## config.mk

```make
export PLATFORM = asap7
export DESIGN_NAME = issue_port_arbiter
export DESIGN_NICKNAME = d
export VERILOG_FILES = /design/src/rtl/issue_port_arbiter_pkg.sv /design/src/rtl/issue_port_arbiter_rr_picker.sv /design/src/rtl/issue_port_arbiter.sv
export SDC_FILE = /design/constraint.sdc
export NUM_CORES = 1
export LEC_CHECK = 0
export ABC_AREA = 1
export BUFFER_PORTS_ARGS = -buffer_cell BUFx4_ASAP7_75t_R
export CAP_MARGIN = 30
export CELL_PAD_IN_SITES_DETAIL_PLACEMENT = 1
export CELL_PAD_IN_SITES_GLOBAL_PLACEMENT = 1
export CORE_AREA = 1 1 22.4 18.4
export CORNER = BC
export DETAILED_ROUTE_END_ITERATION = 10
export DIE_AREA = 0 0 23.4 19.4
export GPL_TIMING_DRIVEN = 0
export PLACE_DENSITY = 0.54
export SYNTH_ARGS = -nofsm -noshare
export SYNTH_HDL_FRONTEND = slang
export SYNTH_SLANG_ARGS = --single-unit
```

## constraint.sdc

```tcl
# times in ps, capacitances in fF
create_clock -name clk -period 340 [get_ports clk]
set_input_delay 17 -clock clk [delete_from_list [all_inputs] [get_ports clk]]
set_output_delay 17 -clock clk [all_outputs]
set_load 2 [all_outputs]
```

## src/rtl/issue_port_arbiter_pkg.sv

```systemverilog
// Shared types for the issue-port arbiter: the reservation-station entry
// carried from the issue FIFOs to the functional unit.
package issue_port_arbiter_pkg;

  localparam int unsigned OPC_W  = 8;
  localparam int unsigned ROB_W  = 6;
  localparam int unsigned PREG_W = 7;
  localparam int unsigned IMM_W  = 16;

  // Functional-unit class the entry was dispatched for.
  typedef enum logic [1:0] {
    FU_ALU0 = 2'd0,
    FU_ALU1 = 2'd1,
    FU_BRU  = 2'd2,
    FU_LSU  = 2'd3
  } fu_class_e;

  // One issue-queue entry as presented to the execution unit.
  typedef struct packed {
    fu_class_e         fu;
    logic [OPC_W-1:0]  opcode;
    logic [ROB_W-1:0]  rob_idx;
    logic [PREG_W-1:0] prd;
    logic [IMM_W-1:0]  imm;
  } RS_ENTRY_t;

endpackage

```

## src/rtl/issue_port_arbiter_rr_picker.sv

```systemverilog
// Combinational round-robin picker: returns the first requester at or
// above ptr_i, wrapping modulo N, as both a one-hot grant and an index.
module rr_picker #(
  parameter  int N  = 4,
  localparam int IW = (N > 1) ? $clog2(N) : 1
) (
  input  logic [N-1:0]  req_i,
  input  logic [IW-1:0] ptr_i,
  output logic [N-1:0]  gnt_o,
  output logic [IW-1:0] gnt_idx_o,
  output logic          any_o
);

  logic [N-1:0]   at_or_above_ptr;
  logic [2*N-1:0] dbl_req;
  logic           found;

  // Low copy keeps only requesters at or above the pointer; the high copy
  // supplies the wrapped-around requesters below it.
  always_comb begin
    // NOTE: every variable assigned in always_comb gets a default first so
    // no path leaves it unassigned and no latch is inferred.
    at_or_above_ptr = '0;
    for (int i = 0; i < N; i++) begin
      at_or_above_ptr[i] = (IW'(i) >= ptr_i);
    end
    dbl_req = {req_i, req_i & at_or_above_ptr};
  end

  // Priority-encode the lowest set bit of the doubled vector and fold it
  // back into the 0..N-1 range.
  always_comb begin
    found     = 1'b0;
    gnt_idx_o = '0;
    for (int j = 0; j < 2 * N; j++) begin
      if (!found && dbl_req[j]) begin
        found     = 1'b1;
        gnt_idx_o = (j >= N) ? IW'(j - N) : IW'(j);
      end
    end
    any_o = found;
    gnt_o = '0;
    if (found) gnt_o[gnt_idx_o] = 1'b1;
  end

endmodule

```

## src/rtl/issue_port_arbiter.sv

```systemverilog
// Shares one execution-unit issue port between NUM_REQ issue FIFOs.
// A round-robin picker chooses a non-empty FIFO, pops it into a one-entry
// output register, and the entry is handed to the FU with valid/ready.
// Popping in the same cycle as a handshake gives one issue per cycle.
module issue_port_arbiter
  import issue_port_arbiter_pkg::*;
#(
  parameter  int NUM_REQ = 4,
  localparam int SRC_W   = $clog2(NUM_REQ)
) (
  input  logic                        clk,
  input  logic                        rst_n,
  input  logic                        flush,
  input  logic      [NUM_REQ-1:0]     fifo_empty,
  input  RS_ENTRY_t [NUM_REQ-1:0]     fifo_data,
  output logic      [NUM_REQ-1:0]     fifo_read_en,
  output logic                        issue_valid,
  output RS_ENTRY_t                   issue_entry,
  output logic      [SRC_W-1:0]       issue_src,
  input  logic                        issue_ready,
  output logic      [31:0]            grant_cnt
);

  logic                 valid_q,     valid_d;
  RS_ENTRY_t            entry_q,     entry_d;
  logic [SRC_W-1:0]     src_q,       src_d;
  logic [SRC_W-1:0]     rr_ptr_q,    rr_ptr_d;
  logic [31:0]          grant_cnt_q, grant_cnt_d;

  logic [NUM_REQ-1:0]   req;
  logic [NUM_REQ-1:0]   gnt;
  logic [SRC_W-1:0]     gnt_idx;
  logic                 gnt_any;
  logic                 slot_free;
  logic                 handshake;
  logic                 pop;

  assign req = ~fifo_empty;

  rr_picker #(.N(NUM_REQ)) u_picker (
    .req_i     (req),
    .ptr_i     (rr_ptr_q),
    .gnt_o     (gnt),
    .gnt_idx_o (gnt_idx),
    .any_o     (gnt_any)
  );

  // Pop whenever the output register is free or being drained this cycle;
  // flush and reset suppress the pop so no entry is lost from a FIFO.
  always_comb begin
    slot_free    = !valid_q || issue_ready;
    handshake    = valid_q && issue_ready;
    pop          = slot_free && gnt_any && !flush && rst_n;
    fifo_read_en = pop ? gnt : '0;
  end

  // Next state of the output register, round-robin pointer and grant counter.
  always_comb begin
    valid_d     = valid_q;
    entry_d     = entry_q;
    src_d       = src_q;
    rr_ptr_d    = rr_ptr_q;
    grant_cnt_d = grant_cnt_q;

    if (flush) begin
      valid_d = 1'b0;
    end else if (pop) begin
      valid_d  = 1'b1;
      entry_d  = fifo_data[gnt_idx];
      src_d    = gnt_idx;
      // Explicit wrap so a non-power-of-two NUM_REQ never relies on overflow.
      rr_ptr_d = (gnt_idx == SRC_W'(NUM_REQ - 1)) ? '0 : gnt_idx + SRC_W'(1);
    end else if (handshake) begin
      valid_d = 1'b0;
    end

    if (handshake && !flush) begin
      grant_cnt_d = grant_cnt_q + 32'd1;
    end
  end

  // State registers; reset discards any entry held in the output register.
  always_ff @(posedge clk or negedge rst_n) begin
    if (!rst_n) begin
      // NOTE: the entry register is reset along with valid because its value
      // is directly visible on issue_entry, not just qualified by valid.
      valid_q     <= 1'b0;
      entry_q     <= '0;
      src_q       <= '0;
      rr_ptr_q    <= '0;
      grant_cnt_q <= '0;
    end else begin
      // NOTE: non-blocking assignments so every register samples the
      // pre-edge values, independent of statement order.
      valid_q     <= valid_d;
      entry_q     <= entry_d;
      src_q       <= src_d;
      rr_ptr_q    <= rr_ptr_d;
      grant_cnt_q <= grant_cnt_d;
    end
  end

  assign issue_valid = valid_q;
  assign issue_entry = entry_q;
  assign issue_src   = src_q;
  assign grant_cnt   = grant_cnt_q;

endmodule
```

Word-level counts from Yosys, hierarchy flattened
Cells that the tools add are included.
Widths: inputs -> output; s select.
- register bits after elaboration: 76
- output and inout port bits: 78
- add/subtract/negate cells: 2
- magnitude comparators: 5
- eq/ne operators: 1
- muxes and demuxes: 25
- bitwise operators: 3
- reductions and logical operators: 25
- operators with widths (kind ; number):
    $bmux 39 s2 ; 1
    $mux 39 ; 1
    $add 32x1->32 const B ; 1
    $mux 2 ; 7
    $logic_and 1x1->1 ; 13
    $mux 1 ; 13
    $logic_not 1->1 ; 9
    $mux 4 ; 2
    $and 4x4->4 ; 1
    $ge 1x2->1 const A ; 2
    $not 4->4 ; 1
    $lt 2x3->1 const B ; 1
    $reduce_bool 3->1 ; 1
    $add 2x1->2 const B ; 1
    $demux 1 s2 ; 1
    $eq 2x2->1 const B ; 1
    $ge 2x1->1 const B ; 1
    $ge 2x2->1 const A ; 1
    $reduce_and 2->1 ; 1
    $logic_or 1x1->1 ; 1
    $not 1->1 ; 1

Logic depth before layout (Yosys ltp)
Gate-level depths: netlist of run 1.
- word-level depth: 30
- depth in mapped cells: 11
- gate-level depth less buffers: 9

Cells and area by module
Synthesis of run 1 repeated with hierarchy kept, for this count alone.
- cells, all modules: 680
- area, all modules: 85.905 sq um
- by module, submodules not included (module ; instances ; cells each ; area an instance (sq um) ; seq. area each (sq um)):
    issue_port_arbiter ; 1 ; 649 ; 82.698 ; 28.810
    rr_picker ; 1 ; 31 ; 3.208 ; 0.000

Worst setup path after synthesis of run 1
No wires, ideal clock.
- path type: register -> register
- start: register grant_cnt_q[0] (netlist: grant_cnt[0])
- end: register grant_cnt_q[26] (netlist: grant_cnt[26])
- arrival time: 203.1 ps
- data required time: 325.3 ps
- slack: 122.2 ps
- stages on the path, launching flop included: 9
- path buffers: 0
- period minus slack after synthesis: 217.8 ps
- cells stage by stage: DFFASRHQNx1 -> NOR2x1 -> NAND2x1 -> INVx1 -> NAND2x1 -> NOR2x2 -> NAND3x1 -> NOR3x1 -> XOR2x2
- longest elaborated chain between the ends: 1
- RTL lines (item ; line ; RTL):
    from (decl) ; issue_port_arbiter.sv:28 ; logic [31:0] grant_cnt_q, grant_cnt_d;
    from (signal assigned) ; issue_port_arbiter.sv:99 ; grant_cnt_q <= grant_cnt_d;
    $add 32x1->32 ; issue_port_arbiter.sv:78 ; grant_cnt_d = grant_cnt_q + 32'd1;
No other way between the ends.
A chain may end at the register's enable or synchronous reset.

Final worst setup path of run 1
- start: input port rst_n
- end: output port fifo_read_en[0]
- longest elaborated chain between the ends: 2
- RTL lines (item ; line ; RTL):
    from (decl) ; issue_port_arbiter.sv:12 ; input logic rst_n,
    $logic_and 1x1->1 ; issue_port_arbiter.sv:53 ; pop = slot_free && gnt_any && !flush && rst_n;
    $mux 4 ; issue_port_arbiter.sv:54 ; fifo_read_en = pop ? gnt : '0;
    to (decl) ; issue_port_arbiter.sv:16 ; output logic [NUM_REQ-1:0] fifo_read_en,
No other way between the ends.

==> results of run 1 <==
## path summary, 6_finish.rpt
kind / slack, ps / from / to
max in group asynchronous: 286 / rst_n / grant_cnt[15]$_DFFE_PN0P_
min in group clk: 4 / fifo_data[140] / issue_entry[23]$_DFFE_PN0P_
setup reg to reg: 99 / grant_cnt[0]$_DFFE_PN0P_ / grant_cnt[26]$_DFFE_PN0P_
setup / recovery: 32 / rst_n / fifo_read_en[0]
hold / removal: 1 / rst_n / grant_cnt[23]$_DFFE_PN0P_
hold reg to reg: 39 / issue_src[0]$_DFFE_PN0P_ / issue_src[0]$_DFFE_PN0P_
## sequential cells by signal (all words and copies together) (netlist names)
signal	flops
issue_entry	39
grant_cnt	32
issue_src	2
rr_ptr_q	2
issue_valid	1
## layout make-up
type | instances | area, sq um | share of cell area [%]
timing repair buffer | 247 | 25.05 | 19.99
tap | 128 | 3.732 | 2.978
clock inverter | 3 | 0.2770 | 0.2210
clock buffer | 13 | 2.449 | 1.954
multi-input combinational | 535 | 53.32 | 42.54
tie | 76 | 3.324 | 2.652
inverter | 122 | 5.380 | 4.293
sequential | 76 | 28.81 | 22.99
buffer | 34 | 2.989 | 2.385
## layer usage
| layer | up-vias | share of wire, % | track usage (%) |
|---|---|---|---|
| M3 | 325 | 41 | 12.53 |
| M7 | - | 0 | 0 |
| M6 | 0 | 0 | 0 |
| M1 | 2910 | - | - |
| M4 | 183 | 7.6 | 3.318 |
| M5 | 2 | 10 | 4.864 |
| M2 | 3802 | 41 | 16.69 |
## Yosys cell counts
cell           n
XOR2x2        20
NOR2x1        85
NAND2x2        2
OA211x2        1
AND2x2        20
INVx2          3
AO32x1         1
NOR2x2         3
NOR3x1         9
AOI21x1       80
AND3x1        19
TIEHIx1        1
BUFx4f         1
OR3x1          1
AND4x1         2
BUFx12f        1
BUFx3          9
INVx1        119
DFFASRHQNx1   76
AO21x1         6
NAND3x1        9
OA21x2         2
BUFx2         21
BUFx6f         2
OR5x1          1
NAND2x1      244
AND3x2         1
AND2x4         1
OAI21x1       25
AOI22x1        3
## cell families after synthesis
| logic type | after synthesis |
|---|---|
| xor+xnor | 20 |
| compound gates | 118 |
| other cells | 1 |
| flops | 76 |
| buf+inv | 156 |
| simple gates | 397 |
## per-stage QoR
stage / hold slack (ps) / cell area, sq um
final: 1.150 / 125.3
after global placement: 39.79 / 122.2
after CTS: 0.8121 / 125.0
after global routing: 1.938 / 125.3
after floorplan: 0.09650 / 93.82
after detailed placement: 39.71 / 122.2
## report_power, final
| part | total, mW | internal [mW] | leakage [nW] | switching [mW] |
|---|---|---|---|---|
| sequential | 0.498 | 0.430 | 8.65 | 0.0680 |
| combinational | 1.10 | 0.474 | 61.8 | 0.630 |
| clock | 0.339 | 0.198 | 2.42 | 0.141 |
## worst register-to-register path: stages (launching register included)
cell and delay, ps:
DFFASRHQNx1 50, NOR2x1 20, NAND2x1 31, INVx1 13, NAND2x1 26, NOR2x2 22
NAND3x1 28, NOR3x1 14, XOR2x2 25
## timing repair
action | CTS | global route
endpoints found under the setup margin | 0 | 1
hold endpoints to repair | 2 | 3
resized for setup | 0 | 2
hold buffers | 2 | 4
==> metrics.cfg, run 1 <==
[sta]
worst_slew_pin_slew_ps=153.3
fin_worst_skew_ps=3.218
rsz0062_at_grt=false
setup_viol=0
maxSlewHeadroom_pct=52.08
fin_ws_ps=32.22
slew_violations=0
fin_crit_sh_pct=90.52
period_minus_slack_ps=307.8
fin_setup_tns_ps=0
fmax_ghz=3.249
finalHoldViolCount=0

[die]
rows=64
fp.dieW_um=23.40
io_pins=242
die_h_um=19.40
core_area_sq_um=368.6
die_area_sq_um=454.0
start_util_pct=24.56

[clock_tree]
clk_pin_slew_worst_paths_ps=13
ctsRootBufferMaster=BUFx8
cts_setup_buffers=0
cts_tree=done
insertion_delay_ps=43
cts.path.max_buffers=2
h-tree-depth=3
numClockSinks=76
cts_inserted_buffers=9

[cells_and_area]
utilization_pct=34.00
instances_no_fill=1234
fill_cells=2251
finalNetCount=1265
antenna_cells=0
drive_gt1_share_pct=31.65
syn2layout_area_growth_pct=38.42
final_common_cell=NAND2x1
final_cell_mix=NAND2x1 (244), BUFx4 (240), INVx1 (119)

[worst_setup_path]
cp_data_required_time_ps=323
crit_family=buffers and inverters
cp.arrival_ps=291
cp-end-kind=output port
startpoint_type=primary input
path_buf_inv=5
slowest_stage=OA211x2
path_max_fanout=73
cp.depth=9
crit_top_cell=AND2x2
path_class=in2out
path_cells=BUFx2 > BUFx5 > OA211x2 > AND2x2 > INVx1 > NOR2x2 > BUFx4f > AND2x2 > BUFx4
max_stage_delay_ps=56
r2r_cells=8

[drt]
wl_m3_um=1134
avgRoutedWirePerCell_um=2.262
dr_wl_m4_um=211
drtAntennaViolNets=0
wirelength_m2_um=1157
drc=0
routed-via-count=7222
first_pass_iters=4
vias_per_cell=5.853
drt_iter0_drc=90
wl_um=2791

[global_routing]
grt_max_degree=78
overflow=0
grt.total_usage_pct=7.506
grt_pass1_wl_um=4163
grt_pass1_vias=7284

[placement]
dpl.cell_count=1212
hpwl_um=2286
dp_slack_ps=24.90
io_buffers=241
gp_congestion=0.5546

[synthesis]
synth_xor_area_share_pct=3.543
syn_area_sq_um=90.54
synthCells=768
synth_cell_types=30
synth_top_cell_by_area=DFFASRHQNx1
synth_simple_gate_area_share_pct=40.27
ys_seq_area_share_pct=31.82
synth_compound_area_share_pct=15.07
syn_avg_cell_area_sq_um=0.1179
synth_comb_area_leader=simple AND/OR/NAND/NOR gates
synth_top_cell_area_share_pct=31.82
synth_fa_ha_area_share_pct=0
synth_area_leaders=DFFASRHQNx1 (32%), NAND2x1 (24%), AOI21x1 (10%)
synth_seq_cells=76
ys_warn_count=1

[run]
drv_cap=0

[pwr]
irDropWorstVdd_mv=3.737
finalPower_mw=1.940
power_density_nw_per_um2=15480
p_leak_nw=72.85

[hold_path]
min_path_type=in2async

[status]
status=complete, no violations

No activity file was read; power rests on OpenSTA's default activity.
==> run 2, diff against run 1 <==
--- a/config.mk
+++ b/config.mk
@@ -10,12 +10,12 @@
 export CAP_MARGIN = 30
 export CELL_PAD_IN_SITES_DETAIL_PLACEMENT = 1
 export CELL_PAD_IN_SITES_GLOBAL_PLACEMENT = 1
-export CORE_AREA = 1 1 22.4 18.4
+export CORE_AREA = 1 1 17.8 14.6
 export CORNER = BC
 export DETAILED_ROUTE_END_ITERATION = 10
-export DIE_AREA = 0 0 23.4 19.4
+export DIE_AREA = 0 0 18.8 15.6
 export GPL_TIMING_DRIVEN = 0
-export PLACE_DENSITY = 0.54
+export PLACE_DENSITY = 0.82
 export SYNTH_ARGS = -nofsm -noshare
 export SYNTH_HDL_FRONTEND = slang
 export SYNTH_SLANG_ARGS = --single-unit
==> run 2 against run 1 <==
  * Final cell count is 5.2% higher
  * Die area down 35%
  * First-iteration DRC count increased by 50%
  * Largest power group unchanged
  * Largest cell class unchanged
  * Via count up 8.3%
  * Total power grew 0.22%
  * Clock skew is 0.53 ps higher
  * Non-clock buffer count grew 93
==> metrics.cfg, run 2 (synthesis gave the netlist of run 1 again) <==
[clock_tree]
cts_inserted_buffers=9  ; unchanged
cts.path.max_buffers=2  ; unchanged
cts_setup_buffers=0  ; unchanged
h-tree-depth=3  ; unchanged
clk_pin_slew_worst_paths_ps=18  ; +5 ps
ctsRootBufferMaster=BUFx4
cts_tree=done
numClockSinks=76  ; unchanged
insertion_delay_ps=49  ; +5 ps

[sta]
setup_viol=0  ; unchanged
fin_ws_ps=30.70  ; -1.518 ps
finalHoldViolCount=0  ; unchanged
fmax_ghz=3.233  ; -0.49%
maxSlewHeadroom_pct=52.93  ; +0.84 points
rsz0062_at_grt=false
slew_violations=0  ; unchanged
worst_slew_pin_slew_ps=150.6  ; -2.702 ps
period_minus_slack_ps=309.3  ; +1.518 ps
fin_crit_sh_pct=90.97  ; +0.45 points
fin_worst_skew_ps=3.749  ; +0.5314 ps
fin_setup_tns_ps=0  ; unchanged

[global_routing]
overflow=0  ; unchanged
grt_pass1_vias=7849  ; +7.8%
grt.total_usage_pct=10.92  ; +3.4 points
grt_max_degree=78  ; unchanged
grt_pass1_wl_um=4013  ; -3.6%

[cells_and_area]
finalNetCount=1358  ; +7.4%
multi_input_area_sq_um=53.32  ; unchanged
syn2layout_area_growth_pct=43.80
antenna_cells=0  ; unchanged
fill_cells=1861  ; -17%
largest_reg_flops=39  ; unchanged
final_common_cell=BUFx4
drive_gt1_share_pct=36.89  ; +5.2 points
final_cell_mix=BUFx4 (250), NAND2x1 (244), BUFx2 (121)
seq_area_sq_um=28.81  ; unchanged

[drt]
wl_m3_um=1133  ; about the same
first_pass_iters=4  ; unchanged
drtAntennaViolNets=0  ; unchanged
drc=0  ; unchanged
routed-via-count=7822  ; +8.3%
drt_iter0_drc=135  ; +50%
top_layer=M5
dr_wl_m4_um=244  ; +16%
avgRoutedWirePerCell_um=2.005  ; -11%
wirelength_m2_um=991  ; -14%
wl_um=2602  ; -6.8%
vias_per_cell=6.026  ; +3.0%

[worst_setup_path]
max_stage_delay_ps=59  ; +3 ps
timing.rr.start=rr_ptr_q[1]$_DFFE_PN0P_
cp.arrival_ps=292  ; +2 ps
r2r_setup_slack_ps=79  ; -20 ps
r2r_cells=13  ; +5
path_max_fanout=74  ; +1.4%
crit_family=buffers and inverters
startpoint_type=primary input
cp-end-kind=output port
cp_data_required_time_ps=323  ; about the same
path_cells=BUFx2 > BUFx4 > OA211x2 > AND2x2 > INVx1 > NOR2x2 > BUFx4f > AND2x2 > BUFx4
regToRegEndpoint=issue_entry[36]$_DFFE_PN0P_
path_buf_inv=5  ; unchanged
critical_path.startpoint=rst_n
cp.depth=9  ; unchanged
cp-endpoint=fifo_read_en[0]
path_class=in2out
slowest_stage=OA211x2

[placement]
hpwl_um=2090  ; -8.6%
dp_slack_ps=38.95  ; +14.04 ps
io_buffers=241  ; unchanged
gp_congestion=0.5688  ; +2.6%

[status]
status=complete, no violations

[pwr]
irDropWorstVdd_mv=3.649  ; -2.4%
p_leak_nw=75.74  ; +4.0%
power_density_nw_per_um2=14930  ; -3.5%

[die]
core_area_sq_um=226.0  ; -39%
io_pins=242  ; unchanged
fp.dieW_um=18.80  ; -20%
die_area_sq_um=293.3  ; -35%
start_util_pct=40.06  ; +15 points
rows=50  ; -22%
die_h_um=15.60  ; -20%

[run]
drv_cap=0  ; unchanged

[hold_path]
min_path_type=in2reg

[run 2: changes by cell type in the layout (fill, tap and decap cells not counted), moves of 2 or more]
| cell | before | now |
|---|---|---|
| BUFx12 | 3 | 1 |
| INVx4 | 2 | 0 |
| BUFx4 | 240 | 250 |
| BUFx8 | 10 | 1 |
| BUFx2 | 27 | 121 |
| INVx3 | 0 | 2 |
[run 2: per-layer routing]
metal  vias to the layer above  global-route usage (%)
M2                        4131                   23.95
M7                           -                       0
M5                           0                   6.019
M3                         425                   19.82
M4                         171                   4.380
M6                           0                       0
M1                        3095                       -
[run 2: repair_timing]
action	in CTS	in global routing
endpoints found under the hold margin	60	2
hold buffers	96	3
gates resized for setup	0	0
[run 2: final cells by class]
type                    instances  share of cell area, %
multi-input cells             535                  40.95
repair buffers                340                  24.43
flip-flops and latches         76                  22.13
inverters                     122                  4.132
tie cells                      76                  2.553
plain buffers                  34                  2.296
well taps                     100                  2.240
clock buffers                  12                  1.075
clock inverters                 3                 0.1904
[run 2: how the worst min path moves through the flow]
stage	startpoint	endpoint	slack, ps	cells past startpoint
after detailed placement	issue_src[0]$_DFFE_PN0P_	issue_src[0]$_DFFE_PN0P_	40	1
final	fifo_data[141]	issue_entry[24]$_DFFE_PN0P_	2	5
after global placement	issue_src[0]$_DFFE_PN0P_	issue_src[0]$_DFFE_PN0P_	39	1
after floorplan	rst_n	grant_cnt[0]$_DFFE_PN0P_	0.1	0
after global routing	fifo_data[35]	issue_entry[35]$_DFFE_PN0P_	0.09	5
after CTS	fifo_data[141]	issue_entry[24]$_DFFE_PN0P_	0.03	5
[run 2: worst reg2reg max path: stages (launching register included)]
cell and delay (ps):
DFFASRHQNx1 52, INVx2 16, NOR2x1 17, INVx1 11, AOI21x1 9, NOR2x1 17
BUFx3 27, BUFx3 30, NAND2x1 12, NAND2x1 11, BUFx2 15, AOI21x1 8
NAND2x1 9, BUFx2 14
[run 2: per-stage QoR]
step | cell area (sq um) | power [mW] | utilization [%] | hold slack, ps | cells
after floorplan | 93.82 | 1.262 | - | 0.09650 | 843
after global placement | 121.3 | 1.600 | 53.69 | 39.31 | 1184
after detailed placement | 121.3 | 1.610 | 53.69 | 39.70 | 1184
after CTS | 130.0 | 1.950 | 57.52 | 0.02718 | 1295
after global routing | 130.2 | 2.019 | 57.61 | 0.08790 | 1298
final | 130.2 | 1.944 | 57.61 | 1.896 | 1298
[run 2: power by group]
group	leakage (nW)	switching, mW	internal, mW	total (mW)
sequential	8.65	0.0682	0.428	0.496
combinational	65.8	0.659	0.560	1.22
clock	1.29	0.123	0.105	0.229
total	75.7	0.851	1.09	1.94
==> run 3, diff against run 2 <==
--- a/config.mk
+++ b/config.mk
@@ -10,12 +10,12 @@
 export CAP_MARGIN = 30
 export CELL_PAD_IN_SITES_DETAIL_PLACEMENT = 1
 export CELL_PAD_IN_SITES_GLOBAL_PLACEMENT = 1
-export CORE_AREA = 1 1 17.8 14.6
+export CORE_AREA = 1 1 18.9 15.5
 export CORNER = BC
 export DETAILED_ROUTE_END_ITERATION = 10
-export DIE_AREA = 0 0 18.8 15.6
+export DIE_AREA = 0 0 19.9 16.5
 export GPL_TIMING_DRIVEN = 0
-export PLACE_DENSITY = 0.82
+export PLACE_DENSITY = 0.76
 export SYNTH_ARGS = -nofsm -noshare
 export SYNTH_HDL_FRONTEND = slang
 export SYNTH_SLANG_ARGS = --single-unit
==> constraint.sdc (replaced) <==
# times in ps, capacitances in fF
create_clock -name clk -period 280 [get_ports clk]
set_input_delay 14 -clock clk [delete_from_list [all_inputs] [get_ports clk]]
set_output_delay 14 -clock clk [all_outputs]
set_load 2 [all_outputs]
==> run 3 against run 2 <==
  * Setup slack worse by 16 ps
  * Clock skew rose by 0.41 ps
  * Total power grew 26%
  * Global-route usage down 0.80 points
  * Sequential power up 21%
  * Register-to-register slack got worse by 59 ps
  * Clock power is 31% higher
  * Non-clock buffer count rose by 29
  * Wire length rose by 1.4%
  * Utilization fell by 5.6 points
  * Sequential share of layout area is 0.48 points lower
  * First-iteration DRC count is 48% lower
==> metrics.cfg, run 3 (synthesis gave the netlist of run 1 again) <==
[pwr]
switchingPower_mw=1.055  ; +24%
clock_power_share_pct=12.3  ; +0.5 points
seqPwrFrac_pct=24.6  ; -0.9 points
p_sw_share_pct=43.17  ; -0.58 points
combPwrFrac_pct=63.1  ; +0.4 points
p_int_mw=1.388  ; +27%
power_density_nw_per_um2=18350  ; +23%
p_leak_nw=77.90  ; +2.9%
irDropWorstVdd_mv=3.999  ; +9.6%

[placement]
hpwl_um=2098  ; +0.36%
io_buffers=241  ; unchanged
postPlaceCellArea_sq_um=121.5  ; +0.14%
gp_congestion=0.5626  ; -1.1%

[cells_and_area]
final_cell_area_sq_um=133.1  ; +2.2%
drive_gt1_share_pct=38.52  ; +1.6 points
fill_cells=1957  ; +5.2%
final_cell_mix=BUFx4 (249), NAND2x1 (244), BUFx2 (140)
final_common_cell=BUFx4
antenna_cells=0  ; unchanged
finalNetCount=1387  ; +2.1%
syn2layout_area_growth_pct=47.02
largest_reg_flops=39  ; unchanged

[die]
die_h_um=16.50  ; +5.8%
die_area_sq_um=328.4  ; +12%
fp.dieW_um=19.90  ; +5.9%
io_pins=242  ; unchanged
start_util_pct=35.40  ; -4.7 points
rows=53  ; +6.0%
core_area_sq_um=255.8  ; +13%

[sta]
fmax_ghz=3.763
fin_crit_sh_pct=94.91
finalHoldViolCount=0  ; unchanged
fin_setup_tns_ps=0  ; unchanged
fin_worst_skew_ps=4.159  ; +0.4098 ps
period_minus_slack_ps=265.7
slew_violations=0  ; unchanged
maxSlewHeadroom_pct=56.26  ; +3.3 points
setup_viol=0  ; unchanged
worst_slew_pin_slew_ps=140.0  ; -10.65 ps
rsz0062_at_grt=false

[worst_setup_path]
startpoint_type=register
path_class=reg2out
path_max_fanout=10  ; -86%
cp.arrival_ps=252  ; -41 ps
cp_data_required_time_ps=266  ; -57 ps
cp-end-kind=output port

[drt]
drt_iter0_drc=70  ; -48%
drc=0  ; unchanged
wl_um=2639  ; +1.4%
routed-via-count=7803  ; -0.24%
vias_per_cell=5.849  ; -2.9%
wirelength_m2_um=997  ; +0.61%
avgRoutedWirePerCell_um=1.978  ; -1.3%
dr_wl_m4_um=248  ; +1.6%
first_pass_iters=5  ; +1
wl_m3_um=1170  ; +3.3%
drtAntennaViolNets=0  ; unchanged

[global_routing]
grt_max_degree=77  ; -1.3%
grt_pass1_wl_um=4084  ; +1.8%
grt_pass1_vias=8030  ; +2.3%
grt.total_usage_pct=10.12  ; -0.80 points
overflow=0  ; unchanged

[clock_tree]
ctsRootBufferMaster=BUFx4
cts_inserted_buffers=9  ; unchanged
cts.path.max_buffers=2  ; unchanged
cts_tree=done
numClockSinks=76  ; unchanged
clk_pin_slew_worst_paths_ps=22  ; +4 ps
insertion_delay_ps=49  ; about the same
h-tree-depth=3  ; unchanged

[run]
drv_cap=0  ; unchanged

[hold_path]
min_path_type=in2async

[status]
status=complete, no violations

run 3: power groups by stage:
| stage | combinational, mW | clock (mW) | sequential, mW |
|---|---|---|---|
| finish | 1.54 | 0.301 | 0.601 |
| global route | 1.62 | 0.320 | 0.609 |
| CTS | 1.53 | 0.307 | 0.602 |
| detailed placement | 1.34 | 0 | 0.614 |
| global placement | 1.34 | 0 | 0.611 |
| floorplan | 0.927 | 0 | 0.606 |
run 3: cell type report:
class / count / area [sq um] / area share, %
multi-input cells: 535 / 53.38 / 40.10
repair buffers: 371 / 34.29 / 25.76
flip-flops and latches: 76 / 28.81 / 21.64
inverters: 122 / 5.380 / 4.042
tie cells: 76 / 3.324 / 2.497
well taps: 106 / 3.091 / 2.322
plain buffers: 32 / 3.018 / 2.267
clock buffers: 12 / 1.458 / 1.095
clock inverters: 4 / 0.3645 / 0.2738
run 3: final timing paths:
path                                     startpoint                     endpoint  slack (ps)  depth (start not counted)
max reg2reg                 rr_ptr_q[1]$_DFFE_PN0P_  issue_entry[25]$_DFFE_PN0P_          20                         13
min                                           rst_n  issue_entry[25]$_DFFE_PN0P_           5                          4
min reg2reg                issue_src[0]$_DFFE_PN0P_     issue_src[0]$_DFFE_PN0P_          39                          1
min in group clk                     fifo_data[116]  issue_entry[38]$_DFFE_PN0P_           7                          5
max                         rr_ptr_q[1]$_DFFE_PN0P_              fifo_read_en[0]          14                         10
max in group asynchronous                     rst_n    grant_cnt[31]$_DFFE_PN0P_         223                          4
run 3: worst max-delay path, cell delays in order (launching register included):
cell and delay [ps]:
DFFASRHQNx1 51, NOR2x1 15, OAI21x1 21, BUFx3 18, NAND2x1 8, OAI21x1 7
BUFx6f 15, NOR2x2 8, BUFx6f 20, AND2x2 18, BUFx4 19
run 3: through the flow:
stage                     cells  utilization [%]  power [mW]  hold WS (ps)  setup WS [ps]
final                      1334            52.04       2.443         5.314          14.26
after global routing       1334            52.04       2.547         4.640          2.044
after CTS                  1330            51.85       2.442         4.655        0.03331
after detailed placement   1190            47.51       1.958         39.67         -28.40
after global placement     1190            47.51       1.949         39.60         -24.50
after floorplan             843                -       1.533        -2.904          62.23
run 3: what timing repair did:
action / CTS / global route
setup buffers: 3 / 4
hold buffers: 123 / 0
setup endpoints to repair: 4 / 10
pin swaps: 2 / 2
endpoints found under the hold margin: 117 / 0
run 3: routing by layer:
layer / vias to the layer above / part of all wire, % / track usage, %
M7: - / 0 / 0
M6: 0 / 0 / 0
M5: 2 / 8.4 / 4.975
M4: 170 / 9.4 / 4.069
M3: 413 / 44 / 19.07
M2: 4064 / 38 / 21.85
M1: 3154 / - / -
